### src/rtl/tune_decode_if.sv
// Handshake and result bus between a requester and the tuning-word decoder.
interface tune_decode_if #(
  parameter int TW_WIDTH = 28,
  parameter int FS_BITS  = 14
);
  logic                start;
  logic [TW_WIDTH-1:0] tuner;
  logic                busy;
  logic                done;
  logic [FS_BITS-1:0]  freq_bin;
  logic [15:0]         splitDec;

  modport master (
    output start, tuner,
    input  busy, done, freq_bin, splitDec
  );

  modport slave (
    input  start, tuner,
    output busy, done, freq_bin, splitDec
  );
endinterface

### src/rtl/tune_decode.sv
// DDS tuning-word decoder: recovers tuner*FS_HZ/2^TW_WIDTH in Hz (rounded,
// saturated at 9999) as binary and 4-digit BCD.
//
// state | meaning
// IDLE  | waiting for start; results hold their last value
// MUL   | shift-add multiply of captured tuner by FS_HZ, one FS_HZ bit per cycle
// RND   | round half up, saturate, load double-dabble register
// BCD   | double-dabble conversion, one bit per cycle; results publish on the last
module tune_decode #(
  parameter int TW_WIDTH = 28,
  parameter int FS_HZ    = 10000,
  parameter int FS_BITS  = 14
) (
  input logic         clk,
  input logic         clr,
  tune_decode_if.slave bus
);

  localparam int ACC_W = TW_WIDTH + FS_BITS;
  localparam int DD_W  = 16 + FS_BITS;
  localparam int CNT_W = $clog2(FS_BITS);
  localparam int MAX_Q = 9999;
  localparam logic [FS_BITS-1:0] FS_VEC = FS_BITS'(FS_HZ);

  typedef enum logic [1:0] {IDLE, MUL, RND, BCD} state_t;

  state_t              state;
  state_t              state_nxt;
  logic [TW_WIDTH-1:0] tuner_q;
  logic [ACC_W-1:0]    acc;
  logic [CNT_W-1:0]    cnt;
  logic [FS_BITS-1:0]  q_reg;
  logic [DD_W-1:0]     dd;

  logic                cnt_last;
  logic [ACC_W-1:0]    addend;
  logic [ACC_W-1:0]    rnd_sum;
  logic [ACC_W-1:0]    rnd_q;
  logic [FS_BITS-1:0]  q_sat;
  logic [DD_W-1:0]     dd_adj;
  logic [DD_W-1:0]     dd_shift;

  // Datapath helpers: multiply addend, rounding/saturation, double-dabble step.
  always_comb begin
    cnt_last = (cnt == CNT_W'(FS_BITS - 1));
    addend   = ACC_W'(tuner_q) << cnt;
    rnd_sum  = acc + (ACC_W'(1) << (TW_WIDTH - 1));
    rnd_q    = rnd_sum >> TW_WIDTH;
    q_sat    = (rnd_q > ACC_W'(MAX_Q)) ? FS_BITS'(MAX_Q) : rnd_q[FS_BITS-1:0];
    dd_adj   = dd;
    for (int i = 0; i < 4; i++) begin
      if (dd_adj[FS_BITS+4*i +: 4] >= 4'd5) begin
        dd_adj[FS_BITS+4*i +: 4] = dd_adj[FS_BITS+4*i +: 4] + 4'd3;
      end
    end
    dd_shift = dd_adj << 1;
  end

  // State register.
  always_ff @(posedge clk) begin
    if (clr) begin
      state <= IDLE;
    end else begin
      state <= state_nxt;
    end
  end

  // Next-state logic; start is only looked at in IDLE, so it never queues.
  always_comb begin
    state_nxt = state;
    case (state)
      IDLE:    if (bus.start) state_nxt = MUL;
      MUL:     if (cnt_last) state_nxt = RND;
      RND:     state_nxt = BCD;
      BCD:     if (cnt_last) state_nxt = IDLE;
      default: state_nxt = IDLE;
    endcase
  end

  // Busy covers every non-idle state, so it drops in the cycle done is high.
  always_comb begin
    bus.busy = (state != IDLE);
  end

  // Datapath registers and published results.
  always_ff @(posedge clk) begin
    if (clr) begin
      tuner_q      <= '0;
      acc          <= '0;
      cnt          <= '0;
      q_reg        <= '0;
      dd           <= '0;
      bus.done     <= 1'b0;
      bus.freq_bin <= '0;
      bus.splitDec <= '0;
    end else begin
      bus.done <= 1'b0;
      case (state)
        IDLE: begin
          if (bus.start) begin
            tuner_q <= bus.tuner;
            acc     <= '0;
            cnt     <= '0;
          end
        end
        MUL: begin
          if (FS_VEC[cnt]) acc <= acc + addend;
          cnt <= cnt_last ? '0 : cnt + CNT_W'(1);
        end
        RND: begin
          q_reg <= q_sat;
          dd    <= {16'b0, q_sat};
          cnt   <= '0;
        end
        BCD: begin
          dd  <= dd_shift;
          cnt <= cnt_last ? '0 : cnt + CNT_W'(1);
          if (cnt_last) begin
            bus.freq_bin <= q_reg;
            bus.splitDec <= dd_shift[DD_W-1 -: 16];
            bus.done     <= 1'b1;
          end
        end
        default: ;
      endcase
    end
  end

endmodule
### src/flat_wrapper.sv
// flat-port wrapper written by rule: the top's interface ports become plain ports
module tune_decode_flat 
#(
  parameter int TW_WIDTH = 28,
  parameter int FS_HZ    = 10000,
  parameter int FS_BITS  = 14
)
  (clk, clr, bus_start, bus_tuner, bus_busy, bus_done, bus_freq_bin, bus_splitDec);
  tune_decode_if #(.TW_WIDTH(TW_WIDTH), .FS_BITS(FS_BITS)) bus_i ();
  input logic clk;
  input logic clr;
  input wire logic [$bits(bus_i.start)-1:0] bus_start;
  input wire logic [$bits(bus_i.tuner)-1:0] bus_tuner;
  output wire logic [$bits(bus_i.busy)-1:0] bus_busy;
  output wire logic [$bits(bus_i.done)-1:0] bus_done;
  output wire logic [$bits(bus_i.freq_bin)-1:0] bus_freq_bin;
  output wire logic [$bits(bus_i.splitDec)-1:0] bus_splitDec;
  assign bus_i.start = bus_start;
  assign bus_i.tuner = bus_tuner;
  assign bus_busy = bus_i.busy;
  assign bus_done = bus_i.done;
  assign bus_freq_bin = bus_i.freq_bin;
  assign bus_splitDec = bus_i.splitDec;
  tune_decode #(.TW_WIDTH(TW_WIDTH), .FS_HZ(FS_HZ), .FS_BITS(FS_BITS)) u_core (.clk(clk), .clr(clr), .bus(bus_i));
endmodule
### config.mk
export PLATFORM = ihp-sg13g2
export DESIGN_NAME = tune_decode_flat
export DESIGN_NICKNAME = d
export VERILOG_FILES = /design/src/rtl/tune_decode_if.sv /design/src/rtl/tune_decode.sv /design/src/flat_wrapper.sv
export SDC_FILE = /design/constraint.sdc
export NUM_CORES = 1
export LEC_CHECK = 0
export ABC_AREA = 0
export BUFFER_PORTS_ARGS = -buffer_cell sg13g2_buf_1
export CAP_MARGIN = 25
export CORE_UTILIZATION = 57
export CTS_CLUSTER_SIZE = 4
export DETAILED_ROUTE_END_ITERATION = 6
export GPL_TIMING_DRIVEN = 0
export PLACE_DENSITY = 0.76
export SYNTH_ARGS = -nofsm -noshare
export SYNTH_HDL_FRONTEND = slang
export SYNTH_SLANG_ARGS = --single-unit
### constraint.sdc
create_clock -name clk -period 3 [get_ports clk]
set_clock_uncertainty 0.1 [all_clocks]
set_input_delay 0.9 -clock clk [delete_from_list [all_inputs] [get_ports clk]]
set_output_delay 0.9 -clock clk [all_outputs]
set_load 0.005 [all_outputs]
### Word level (Yosys, flattened, before mapping)

Memory sizes are Yosys's and may differ from the RTL's. A register that Yosys moved wholly into a read port is not among the register bits.
Index checks and enable logic that the tools add are counted.

| operators by class | value |
|---|---|
| multiplexer cells | 20 |
| order comparisons | 6 |
| bitwise operators | 1 |
| shifts and indexed selects | 1 |
| equal/unequal tests | 8 |
| add/sub/neg operators | 7 |
| reduce and logical (&&, ||, !) cells | 10 |

Operators by type and width:

| kind | number |
|---|---|
| 42-bit 2-to-1 mux | 2 |
| 42-bit one-hot mux with 2 select lines | 1 |
| 30-bit one-hot mux with 2 select lines | 1 |
| 42-bit by 28-bit adder with 42-bit output (second input constant) | 1 |
| 42-bit adder | 1 |
| 28-bit by 4-bit left shift with 42-bit output | 1 |
| 4-bit 2-to-1 mux | 7 |
| 4-bit by 3-bit >= comparator with 1-bit output (second input constant) | 4 |
| 14-bit > comparator (second input constant) | 1 |
| 14-bit 2-to-1 mux | 1 |
| 4-bit by 2-bit adder with 4-bit output (second input constant) | 3 |
| 4-bit one-hot mux with 3 select lines | 1 |
| 2-bit one-hot mux with 4 select lines | 1 |
| 2-bit 2-to-1 mux | 3 |
| 2-bit by 1-bit != test with 1-bit output (second input constant) | 3 |
| 3-bit AND reduction | 2 |
| 2-bit nonzero test | 3 |
| 4-bit by 5-bit less-than comparator with 1-bit output (second input constant) | 1 |
| 4-bit by 1-bit adder with 4-bit output (second input constant) | 1 |
| 2-bit == test (second input constant) | 2 |
| 4-bit == test (second input constant) | 1 |
| 2-bit AND reduction | 2 |
| 2-bit OR reduction | 2 |
| 3-bit by 2-bit adder with 3-bit output (second input constant) | 1 |
| 6 further kinds | 7 |

| word-level totals | value |
|---|---|
| memories | 1 |
| memory bits (read-only) | 16 |
| flip-flop bits (word level) | 151 |
| output and inout bits | 32 |
| word-level logic and storage cells | 63 |

Memory list:

| name | words | width | read ports | clocked after Yosys merged registers in | wr ports | RTL line | RTL |
|---|---|---|---|---|---|---|---|
| (no name shown) | 16 | 1 | 1 | 1 | 0 | tune_decode.sv:107 | `if (FS_VEC[cnt]) acc <= acc + addend;` |

### Depth between registers and ports, before layout

Gate-level depths: netlist of the first run.

| depth | value |
|---|---|
| depth in word-level cells | 5 |
| mapped depth | 24 |
| gate-level depth less buffers | 19 |

### Least setup slack after synthesis of the first run

OpenSTA, ideal clock, no wires.

| timing path | value |
|---|---|
| path type | register to register |
| from | reg u_core.cnt[1] |
| to | reg u_core.acc[41] |
| stages on the path, launching flop included | 24 |
| clock period less this slack | 2.965 ns |
| path slack | 0.035 ns |
| required time | 2.776 ns |
| setup time | 0.124 ns |
| arrival | 2.740 ns |
| path through | dfrbpq_1 > buf_16 > buf_16 > mux4_1 > mux2_2 > mux2_1 > buf_4 > xnor2_1 > nor4_2 > and3_1 > nand3b_1 > o21ai_1 > buf_2 > o21ai_1 > nand4_1 > nand4_1 > a21oi_2 > a21oi_2 > o21ai_1 > a22oi_1 > or2_1 > xnor2_1 > mux2_1 > a21oi_2 |

| on the way | value |
|---|---|
| word-level cells in the longest chain between the ends | 4 |

Ends and longest elaborated chain:

| item | RTL line | RTL |
|---|---|---|
| start, declared | tune_decode.sv:31 | `logic [CNT_W-1:0] cnt;` |
| start signal, assigned | tune_decode.sv:108 | `cnt <= cnt_last ? '0 : cnt + CNT_W'(1);` |
| start signal, assigned | tune_decode.sv:117 | `cnt <= cnt_last ? '0 : cnt + CNT_W'(1);` |
| 28-bit by 4-bit left shift with 42-bit output | tune_decode.sv:46 | `addend = ACC_W'(tuner_q) << cnt;` |
| 42-bit adder | tune_decode.sv:107 |  |
| 42-bit 2-to-1 mux | tune_decode.sv:107 |  |
| 42-bit one-hot mux with 2 select lines | tune_decode.sv:98 | `case (state)` |
| end signal, assigned | tune_decode.sv:107 |  |
| end, declared | tune_decode.sv:30 | `logic [ACC_W-1:0] acc;` |

No other way between the ends. The select of a mux whose other input is x is not followed.
A chain may end at the register's enable or synchronous reset.

### Worst setup path in the final report of the first run

| timing path | value |
|---|---|
| from | reg u_core.cnt[1] |
| to | reg u_core.acc[28] |

The elaborated chain is that of the path after synthesis.

==> reports/metrics.cfg, run 1 <==
[placement]
place_area_mm2 = 0.0232
gp_congestion = 0.518
hpwl_um = 36500
port_buffers = 61

[setup_path]
rrSetupSlack_ns = -0.42
r2r_end = u_core.acc[28]
rr_worst_depth = 31
cp-start-kind = flip-flop
critPathSlowestCell = mux4_1
path_common_cell = buf_1
crit_required_ns = 3.16
worstPathArrival_ns = 3.58
cp-startpoint = u_core.cnt[1]
reg2reg_from = u_core.cnt[1]
worst_setup_path_end_kind = flip-flop
critical-path-max-stage-delay_ns = 0.27
path_max_fanout = 8
crit_type = reg -> reg

[synth]
ys_seq_area_share_pct = 35.3
synth_xor_area_share_pct = 4.20
synthFlopType = dfrbpq_1
synth_comb_area_leader = simple AND/OR/NAND/NOR gates
syn_area_per_cell_um2 = 14.2
synth_top_area_share_pct = 35.3
syn-cell-area_mm2 = 0.0211
synth-compound-area-share_pct = 17.7
synth_cell_types = 36
synth-simple-area-share_pct = 22.5
synth_area_leaders = dfrbpq_1 (35%), nor2_1 (6.5%), mux4_1 (6.3%)
synthMuxAreaShare_pct = 11.5
netlist_instances = 1488
synth-seq-cells = 152
synth_top_area_cell = dfrbpq_1
ys_warn_count = 1

[power_and_ir_drop]
p_clk_share_pct = 41.7
p_int_uw = 4570
p_leak_uw = 0.785
combPwrFrac_pct = 8.4
p_per_area_mw_per_mm2 = 209
p_sw_uw = 1010
peakVddDrop_mv = 4.67
seq_power_share_pct = 49.9
switching_share_pct = 18.0

[timing]
final.min_clock_period_ns = 3.42
max_freq_mhz = 292
setup_viol = 15
slew-limit-headroom_pct = 71.6
setup_ws_ns = -0.421
tns_ns = -3.03
finalCritPeriodShare_pct = 114
grt_setup_unrepaired = yes
final_hold_viol_count = 0
drv_fanout = 1
tightestPinTransition_ns = 0.712
drv_slew = 0

[die]
die_area_mm2 = 0.0517
core_area_mm2 = 0.0363
fp.dieW_um = 227
top_level_ports = 63
die-height_um = 227
n_tap_cell = 0
initial_core_util_pct = 58.1
rows = 50

[route]
vias = 12300
first_iter_violations = 872
wl_um = 51600
wl_per_cell_um = 26.2
via_per_inst = 6.25
route.metal4.wl_um = 3540
wl_metal2_um = 24700
wl_metal3_um = 23400
drtPass1Iterations = 5
antenna_left = 0
drc = 0

[global_route]
grt_pass1_vias = 11800
grtUsageTotal_pct = 12.6
grt_pass1_wl_um = 77500
antenna_found_initial = 0
gr-total-overflow = 0
grt_max_degree = 17

[cells_and_area]
nets = 1998
reg.largest.list = u_core.acc x42, u_core.dd x30, u_core.tuner_q x28
largest_register_ffs = 42
design_area_mm2 = 0.0267
antenna_cells = 0
drive_above_1_share_pct = 10.3
syn_to_final_growth_pct = 26.4
nFillCells = 1640
largest_register = u_core.acc

[clock_network]
holdBufCountCts = 0
cts_tree = built
cts_root_buffer = buf_8
clock_latency_ns = 0.38
cts_made_buffers = 49
clk_path_buf_depth = 3
clk_pin_slew_ns = 0.03
clkSinkCount = 152
htreeDepth = 5

[outcome]
outcome = finished, violations left
violations = max-fanout violations, negative setup slack

[job]
maxCapViolCount = 0

[hold_path]
worstHoldStart = u_core.bus.splitDec[4]
worstHoldPathCells = 2
min_to = u_core.bus.splitDec[4]
hp-class = reg -> reg

-- kinds of logic (layout without fill, tap and decap cells) --
| logic type | after synthesis | in the layout |
|---|---|---|
| buffers and inverters | 227 | 561 |
| multiplexers | 95 | 95 |
| flip-flops | 152 | 152 |
| AND/OR/NAND/NOR | 579 | 579 |
| other | 1 | 152 |
| XOR/XNOR | 61 | 61 |
| AO/OA/AOI/OAI | 373 | 373 |
-- stage by stage --
step	setup WS, ns	total power [µW]	instances	hold WS (ns)	utilization, %
after floorplan	0.0355	3090	1639	0.170	-
after global placement	-0.474	3170	1700	0.172	62.4
after detailed placement	-1.08	3200	1778	0.178	63.9
after CTS	-0.305	5550	1940	0.189	72.0
after global routing	-0.626	5730	1973	0.211	73.5
final	-0.421	5580	1973	0.189	73.5
-- final cells by class --
cell class | instances | area (µm²) | area share, %
plain buffers | 152 | 1490 | 5.59
clock buffers | 49 | 1500 | 5.64
clock inverters | 8 | 43.5 | 0.163
inverters | 65 | 359 | 1.35
multi-input cells | 1108 | 12000 | 45.2
flip-flops and latches | 152 | 7450 | 27.9
tie cells | 152 | 1100 | 4.14
repair buffers | 287 | 2680 | 10.0
-- power by group through the flow --
stage | logic (µW) | clock network, µW | registers [µW]
after floorplan | 291 | 0 | 2800
after global routing | 503 | 2440 | 2790
after global placement | 368 | 0 | 2810
after detailed placement | 390 | 0 | 2810
final | 468 | 2330 | 2790
after CTS | 427 | 2340 | 2780
-- Yosys cell counts, types with 8 or more instances --
cell        n
inv_1      65
nand2_1   180
buf_8       9
a21oi_1   130
a21o_1     23
dfrbpq_1  152
nor3_1     35
or2_1      13
nand3_1    30
xor2_1     21
buf_2      19
nand2b_1   16
nand4_1    11
nor2_1    189
a221oi_1   21
mux2_1     59
o21ai_1   116
nor2b_1    27
mux4_1     35
xnor2_1    40
and2_1     41
buf_1     126
a22oi_1    79
or3_1       8
-- worst max path at each step --
stage,depth (start not counted),end
after floorplan,23,u_core.acc[41]
after global placement,23,u_core.acc[41]
after detailed placement,24,u_core.acc[41]
after CTS,25,u_core.acc[41]
after global routing,24,u_core.acc[38]
final,31,u_core.acc[28]
-- layer usage --
layer	vias up	share of wire (%)	GRT usage, %
Metal2	5620	48	30.4
Metal3	630	45	20.7
Metal1	6077	-	-
Metal5	-	0.0077	0
Metal4	4	6.9	0.245
-- critical path, delay by kind of cell (launching register included) --
kind / cells / cell delay [ns]
multiplexers: 3 / 0.61
buffers and inverters: 18 / 1.32
AO/OA/AOI/OAI: 3 / 0.27
flip-flops: 1 / 0.20
AND/OR/NAND/NOR: 7 / 0.80
-- repair_timing --
item                                    in CTS  in global routing
pin swaps                                   45                 73
gates resized for setup                    105                 59
setup buffers                              126                 53
endpoints found under the setup margin      44                 50
-- cells in the final DEF (no fill, tap or decap), types with 13 or more instances in the layout --
master and count:
buf_8 62, mux4_1 35, a21oi_2 18, a22oi_1 79, nor2b_1 22, tiehi 152
buf_16 26, o21ai_1 116, a221oi_1 21, a21oi_1 116, nand2_1 175, mux2_1 45
inv_1 70, nand3_1 30, nor2_1 181, mux2_2 15, or2_1 13, dfrbpq_1 150
nand2b_1 16, buf_1 357, nor3_1 29, xor2_1 21, a21o_1 21, buf_2 34
xnor2_1 40, and2_1 37
No activity file was read; power rests on OpenSTA's default activity.
==> run 2: changes to the inputs <==
GPL_TIMING_DRIVEN = 1   (was 0)
==> run 2 against run 1 <==
  * The run still ends with max-fanout violations, negative setup slack unresolved
  * Combinational power decreased by 10%
  * Power decreased by 0.31%
  * Worst setup slack improved by 0.30 ns
  * Die area unchanged
  * Non-clock buffer count decreased by 45
  * Via count decreased by 5.2%
  * Critical path depth decreased by 9
  * Highest routed layer unchanged
==> reports/metrics.cfg, run 2 (same netlist as run 1, synthesis figures left out) <==
[global_route]
metal3_usage_pct = 18.6  ; -2.2 points
antenna_found_initial = 0  ; unchanged
grtUsageTotal_pct = 11.1  ; -1.5 points
grt_pass1_wl_um = 70300  ; -9.3%
use_metal4_pct = 0.406  ; +0.16 points
top_usage_layer = Metal2
gr-total-overflow = 0  ; unchanged
grt_pass1_vias = 11400  ; -3.5%
grt_max_degree = 17  ; unchanged
gr-usage-metal2_pct = 26.3  ; -4.2 points

[outcome]
outcome = finished, violations left
violations = max-fanout violations, negative setup slack

[setup_path]
critPathSlowestCell = mux4_1
critical-path-max-stage-delay_ns = 0.26  ; about the same
worst_setup_path_end_kind = flip-flop
path_max_fanout = 5  ; -3
crit_type = reg -> reg
crit_chain = buf_2, mux2_1, mux4_1, a221oi_1, buf_1, a21o_1, a221oi_1, o21ai_1, nor2b_2, o21ai_1, a221oi_1, buf_2, nand3_1, a21oi_2, a21oi_2, buf_1, a21o_1, a221oi_1, a21o_1, a21oi_1, o21ai_1, a21oi_1
critPathBufInv = 4  ; -14
cp_top_family = compound AO/OA/AOI/OAI gates
worstPathArrival_ns = 3.26  ; -0.32 ns
path_common_cell = a221oi_1
cp-start-kind = flip-flop
crit_required_ns = 3.14  ; -0.02 ns

[die]
n_tap_cell = 0  ; unchanged
die_area_mm2 = 0.0517  ; unchanged
die-height_um = 227  ; unchanged
core_area_mm2 = 0.0363  ; unchanged
initial_core_util_pct = 58.1  ; unchanged
fp.dieW_um = 227  ; unchanged
top_level_ports = 63  ; unchanged
rows = 50  ; unchanged

[clock_network]
cts_root_buffer = buf_8
cts_made_buffers = 49  ; unchanged
clk_path_buf_depth = 3  ; unchanged
clkSinkCount = 152  ; unchanged
clk_pin_slew_ns = 0.04  ; about the same
htreeDepth = 5  ; unchanged
cts_tree = built
clock_latency_ns = 0.38  ; about the same
holdBufCountCts = 0  ; unchanged

[placement]
gp_congestion = 0.517  ; -0.33%
port_buffers = 62  ; +1.6%
hpwl_um = 33500  ; -8.3%

[power_and_ir_drop]
p_per_area_mw_per_mm2 = 218  ; +3.9%
p_leak_uw = 0.815  ; +3.7%
peakVddDrop_mv = 5.64  ; +21%
p_total_uw = 5560  ; -0.31%

[cells_and_area]
seqCellArea_mm2 = 0.00746  ; +0.15%
mostFrequentLayoutCells = buf_1 (348), nor2_1 (186), nand2_1 (178)
reg.largest.list = u_core.acc x42, u_core.dd x30, u_core.tuner_q x28
final_common_cell = buf_1
syn_to_final_growth_pct = 21.3
drive_above_1_share_pct = 7.16  ; -3.2 points
nets = 1953  ; -2.3%
multiInputGateArea_mm2 = 0.0119  ; -0.99%
antenna_cells = 0  ; unchanged
largest_register = u_core.acc
nFillCells = 1753  ; +6.9%
largest_register_ffs = 42  ; unchanged

[timing]
final.min_clock_period_ns = 3.12  ; -0.304 ns
max_freq_mhz = 321  ; +9.7%
grt_setup_unrepaired = yes
finalCritPeriodShare_pct = 104  ; -10 points
drv_slew = 0  ; unchanged
tightestPinTransition_ns = 0.655  ; -0.0568 ns
holdWs_ns = 0.185  ; -0.00451 ns
tns_ns = -0.440  ; +2.59 ns
setup_ws_ns = -0.117  ; +0.304 ns
setup_viol = 6  ; -9
drv_fanout = 1  ; unchanged
slew-limit-headroom_pct = 73.9  ; +2.3 points
final_hold_viol_count = 0  ; unchanged

[route]
antenna_left = 0  ; unchanged
via_per_inst = 6.06  ; -3.0%
first_iter_violations = 737  ; -15%
vias = 11700  ; -5.2%
wl_um = 44500  ; -14%
wl_per_cell_um = 23.1  ; -12%
drtPass1Iterations = 5  ; unchanged
drc = 0  ; unchanged

[job]
maxCapViolCount = 0  ; unchanged

[hold_path]
hp-class = reg -> reg

run 2: changes by cell type in the layout (fill, tap and decap cells not counted), moves of 5 or more:
cell      before  now
mux2_2        15    4
buf_8         62   43
dfrbpq_1     150  144
a21oi_2       18    9
buf_2         34   29
buf_16        26   18
nor2_1       181  186
dfrbpq_2       2    8
a21oi_1      116  125
nor2_2        10    5
buf_1        357  348
mux2_1        45   56
run 2: routing by layer:
layer / vias up / part of all wire [%] / wire, µm
Metal2: 5252 / 49 / 21700
Metal4: 10 / 5.7 / 2540
Metal5: - / 0.067 / 30
Metal1: 5987 / - / -
Metal3: 435 / 46 / 20300
run 2: cell type report:
cell class,count,share of cell area [%]
inverter,65,1.39
clock buffer,49,5.88
tie,152,4.31
sequential,152,29.2
timing repair buffer,394,12.5
clock inverter,8,0.170
multi-input combinational,1108,46.6
run 2: stage by stage:
stage / cell area (µm²) / std cells / worst slack [ns] / util, %
finish: 25600 / 1928 / -0.117 / 70.5
floorplan: 22200 / 1639 / 0.0355 / -
global placement: 23500 / 1836 / -0.127 / 64.8
detailed placement: 23500 / 1836 / -0.137 / 64.8
CTS: 25300 / 1908 / -0.000174 / 69.6
global route: 25600 / 1928 / -0.350 / 70.5
run 2: worst paths after layout:
path	cells past startpoint	slack, ns	end	from
hold reg to reg	2	0.18	u_core.bus.splitDec[4]	u_core.bus.splitDec[4]
setup reg to reg	22	-0.12	u_core.acc[38]	u_core.cnt[2]
hold / removal	2	0.18	u_core.bus.splitDec[4]	u_core.bus.splitDec[4]
setup / recovery	22	-0.12	u_core.acc[38]	u_core.cnt[2]
run 2: worst reg2reg max path, delay by kind of cell (launching register included):
family                 cells  stage delay, ns
and+or+nand+nor            2            0.22
DFF                        1            0.22
muxes                      2            0.44
AOI/OAI and AO/OA         14            1.57
buffers and inverters      4            0.45
run 2: report_power, final:
group | internal, µW | total [µW] | switching, µW
Combinational | 194 | 421 | 227
Clock | 1590 | 2350 | 757
Sequential | 2770 | 2800 | 22.9
run 2: timing repair:
item	in CTS	in global routing
pin swaps	19	46
resized for setup	22	36
setup endpoints to repair	7	15
setup buffers	15	25
==> run 3: changes to the inputs <==
ABC_AREA = 1   (was 0)
CORE_UTILIZATION = 56   (was 57)
==> run 3 against run 2 <==
  * Critical path type unchanged
  * Largest cell class unchanged
  * Sequential power hardly changed
  * The flow finishes with violations (max-fanout violations)
  * Synthesized cell count shrank 4.2%
  * Critical path depth rose by 16
==> reports/metrics.cfg, run 3 <==
[route]
first_iter_violations = 559  ; -24%
route.metal4.wl_um = 1960  ; -23%
antenna_left = 0  ; unchanged
drc = 0  ; unchanged
wl_per_cell_um = 19.4  ; -16%
wl_um = 34500  ; -23%
vias = 10000  ; -14%
via_per_inst = 5.63  ; -7.1%
drtPass1Iterations = 5  ; unchanged
wl_metal3_um = 13700  ; -32%
wl_metal2_um = 18700  ; -14%

[cells_and_area]
reg.largest.list = u_core.acc x42, u_core.dd x30, u_core.tuner_q x28
final_common_cell = nand2_1
antenna_cells = 0  ; unchanged
nets = 1804  ; -7.6%
largest_register = u_core.acc
mostFrequentLayoutCells = nand2_1 (254), buf_1 (196), a21oi_1 (189)
drive_above_1_share_pct = 8.49  ; +1.3 points
largest_register_ffs = 42  ; unchanged
syn_to_final_growth_pct = 21.1  ; about the same

[die]
top_level_ports = 63  ; unchanged
initial_core_util_pct = 56.6  ; -1.5 points
rows = 47  ; -6.0%
die_area_mm2 = 0.0460  ; -11%
fp.dieW_um = 214  ; -5.7%
die-height_um = 214  ; -5.7%
n_tap_cell = 0  ; unchanged
core_area_mm2 = 0.0318  ; -12%

[synth]
syn-cell-area_mm2 = 0.0180  ; -15%
synth_most_common_cell = nand2_1
synthFlopType = dfrbpq_1
synth_xor_area_share_pct = 1.77  ; -2.4 points
synthMuxAreaShare_pct = 0.201  ; -11 points
yosys-top-cells-count = nand2_1 (261), a21oi_1 (196), o21ai_1 (188)
synth-seq-cells = 152  ; unchanged
ys_seq_area_share_pct = 41.3  ; +6.0 points
synth_cell_types = 32  ; -11%
synth_comb_area_leader = simple AND/OR/NAND/NOR gates
synth-simple-area-share_pct = 26.0  ; +3.5 points
syn_area_per_cell_um2 = 12.6  ; -11%
synth_area_leaders = dfrbpq_1 (41%), nand2_1 (11%), a21oi_1 (9.9%)
netlist_instances = 1426  ; -4.2%
synth_top_area_share_pct = 41.3  ; +6.0 points
synth-compound-area-share_pct = 22.0  ; +4.2 points
ys_warn_count = 1  ; unchanged
synth_top_area_cell = dfrbpq_1

[timing]
final_hold_viol_count = 0  ; unchanged
final.min_clock_period_ns = 2.99  ; -0.125 ns
tightestPinTransition_ns = 0.362  ; -0.292 ns
grt_setup_unrepaired = yes
slew-limit-headroom_pct = 85.5  ; +12 points
drv_fanout = 1  ; unchanged
holdWs_ns = 0.182  ; -0.00237 ns
max_freq_mhz = 334  ; +4.2%
finalCritPeriodShare_pct = 99.7  ; -4.2 points
drv_slew = 0  ; unchanged
setup_viol = 0  ; -6

[clock_network]
holdBufCountCts = 0  ; unchanged
clk_pin_slew_ns = 0.03  ; about the same
cts_root_buffer = buf_8
htreeDepth = 5  ; unchanged
clkSinkCount = 152  ; unchanged
cts_made_buffers = 49  ; unchanged
clock_latency_ns = 0.37  ; about the same
clk_path_buf_depth = 3  ; unchanged
cts_tree = built

[power_and_ir_drop]
p_per_area_mw_per_mm2 = 250  ; +15%
p_sw_uw = 967  ; -3.9%
seq_power_share_pct = 51.2  ; +0.9 points
p_total_uw = 5470  ; -1.8%
combPwrFrac_pct = 6.9  ; -0.7 points
p_int_uw = 4500  ; -1.3%
peakVddDrop_mv = 5.60  ; -0.71%
p_leak_uw = 0.729  ; -11%
p_clk_share_pct = 41.9  ; -0.3 points
switching_share_pct = 17.7  ; -0.40 points

[global_route]
grt_pass1_vias = 9427  ; -17%
grt_pass1_wl_um = 54900  ; -22%
gr-total-overflow = 0  ; unchanged
grt_max_degree = 17  ; unchanged
antenna_found_initial = 0  ; unchanged
grtUsageTotal_pct = 9.83  ; -1.3 points

[setup_path]
crit_type = reg -> reg
cp-start-kind = flip-flop
critical-path-max-stage-delay_ns = 0.22  ; -0.04 ns
worstPathArrival_ns = 3.14  ; -0.12 ns
worst_setup_path_end_kind = flip-flop
path_common_cell = nand2_2
crit_required_ns = 3.14  ; about the same
critPathSlowestCell = dfrbpq_2
path_max_fanout = 6  ; +1

[placement]
gp_congestion = 0.515  ; -0.33%
hpwl_um = 26400  ; -21%
port_buffers = 62  ; unchanged

[outcome]
outcome = finished, violations left
violations = max-fanout violations

[job]
maxCapViolCount = 0  ; unchanged

[hold_path]
hp-class = reg -> reg

## run 3: cell type report
cell class / instances / area (µm²)
Fill cell: 1657 / 9980
Clock inverter: 8 / 43.5
Multi-Input combinational cell: 1024 / 9110
Inverter: 184 / 1010
Sequential cell: 152 / 7450
Tie cell: 152 / 1100
Timing Repair Buffer: 210 / 1610
Clock buffer: 49 / 1500
## run 3: per-stage QoR
stage / setup slack [ns] / std cells / TNS, ns / area, µm² / utilization (%)
after detailed placement: -0.0593 / 1687 / -0.215 / 19900 / 62.5
after global placement: 0.0298 / 1687 / 0 / 19900 / 62.5
final: 0.00772 / 1779 / 0 / 21800 / 68.6
after CTS: 0.0334 / 1746 / 0 / 21500 / 67.5
after global routing: -0.215 / 1779 / -1.61 / 21800 / 68.6
after floorplan: 0.265 / 1577 / 0 / 19100 / -
## run 3: worst paths after layout
check,to,from,slack [ns],cells past startpoint
hold reg to reg,u_core.bus.freq_bin[2],u_core.q_reg[2],0.18,2
hold / removal,u_core.bus.freq_bin[2],u_core.q_reg[2],0.18,2
setup / recovery,u_core.acc[38],u_core.cnt[0],0.008,38
setup reg to reg,u_core.acc[38],u_core.cnt[0],0.008,38
## run 3: cells by family (layout without fill, tap and decap cells)
kind of cell / Yosys count / in the layout
AOI/OAI and AO/OA: 423 / 423
xor gates and xnor gates: 22 / 22
buffers and inverters: 249 / 451
DFF: 152 / 152
muxes: 2 / 2
other: 1 / 152
and+or+nand+nor: 577 / 577
## run 3: critical path, delay by kind of cell, from the launching register on
family | cells | cell delay [ns]
AND/OR/NAND/NOR | 32 | 1.92
AO/OA/AOI/OAI | 3 | 0.26
flip-flops | 1 | 0.22
buffers and inverters | 2 | 0.20
XOR/XNOR | 1 | 0.16
## run 3: repair_timing
action                                  CTS  global route
pin swaps                                 2            23
endpoints found under the setup margin    5            21
setup buffers                             2            33
gates resized for setup                   6            33
## run 3: power groups by stage
stage,registers (µW),clock network (µW),logic [µW]
after floorplan,2810,0,252
after global placement,2820,0,340
after detailed placement,2820,0,347
after CTS,2800,2310,352
after global routing,2800,2410,424
final,2800,2290,377
## run 3: per-layer routing
| metal | track usage [%] | part of all wire, % |
|---|---|---|
| Metal2 | 25.8 | 54 |
| Metal3 | 14.6 | 40 |
| Metal4 | 0.0769 | 5.7 |
| Metal5 | 0 | 0.093 |
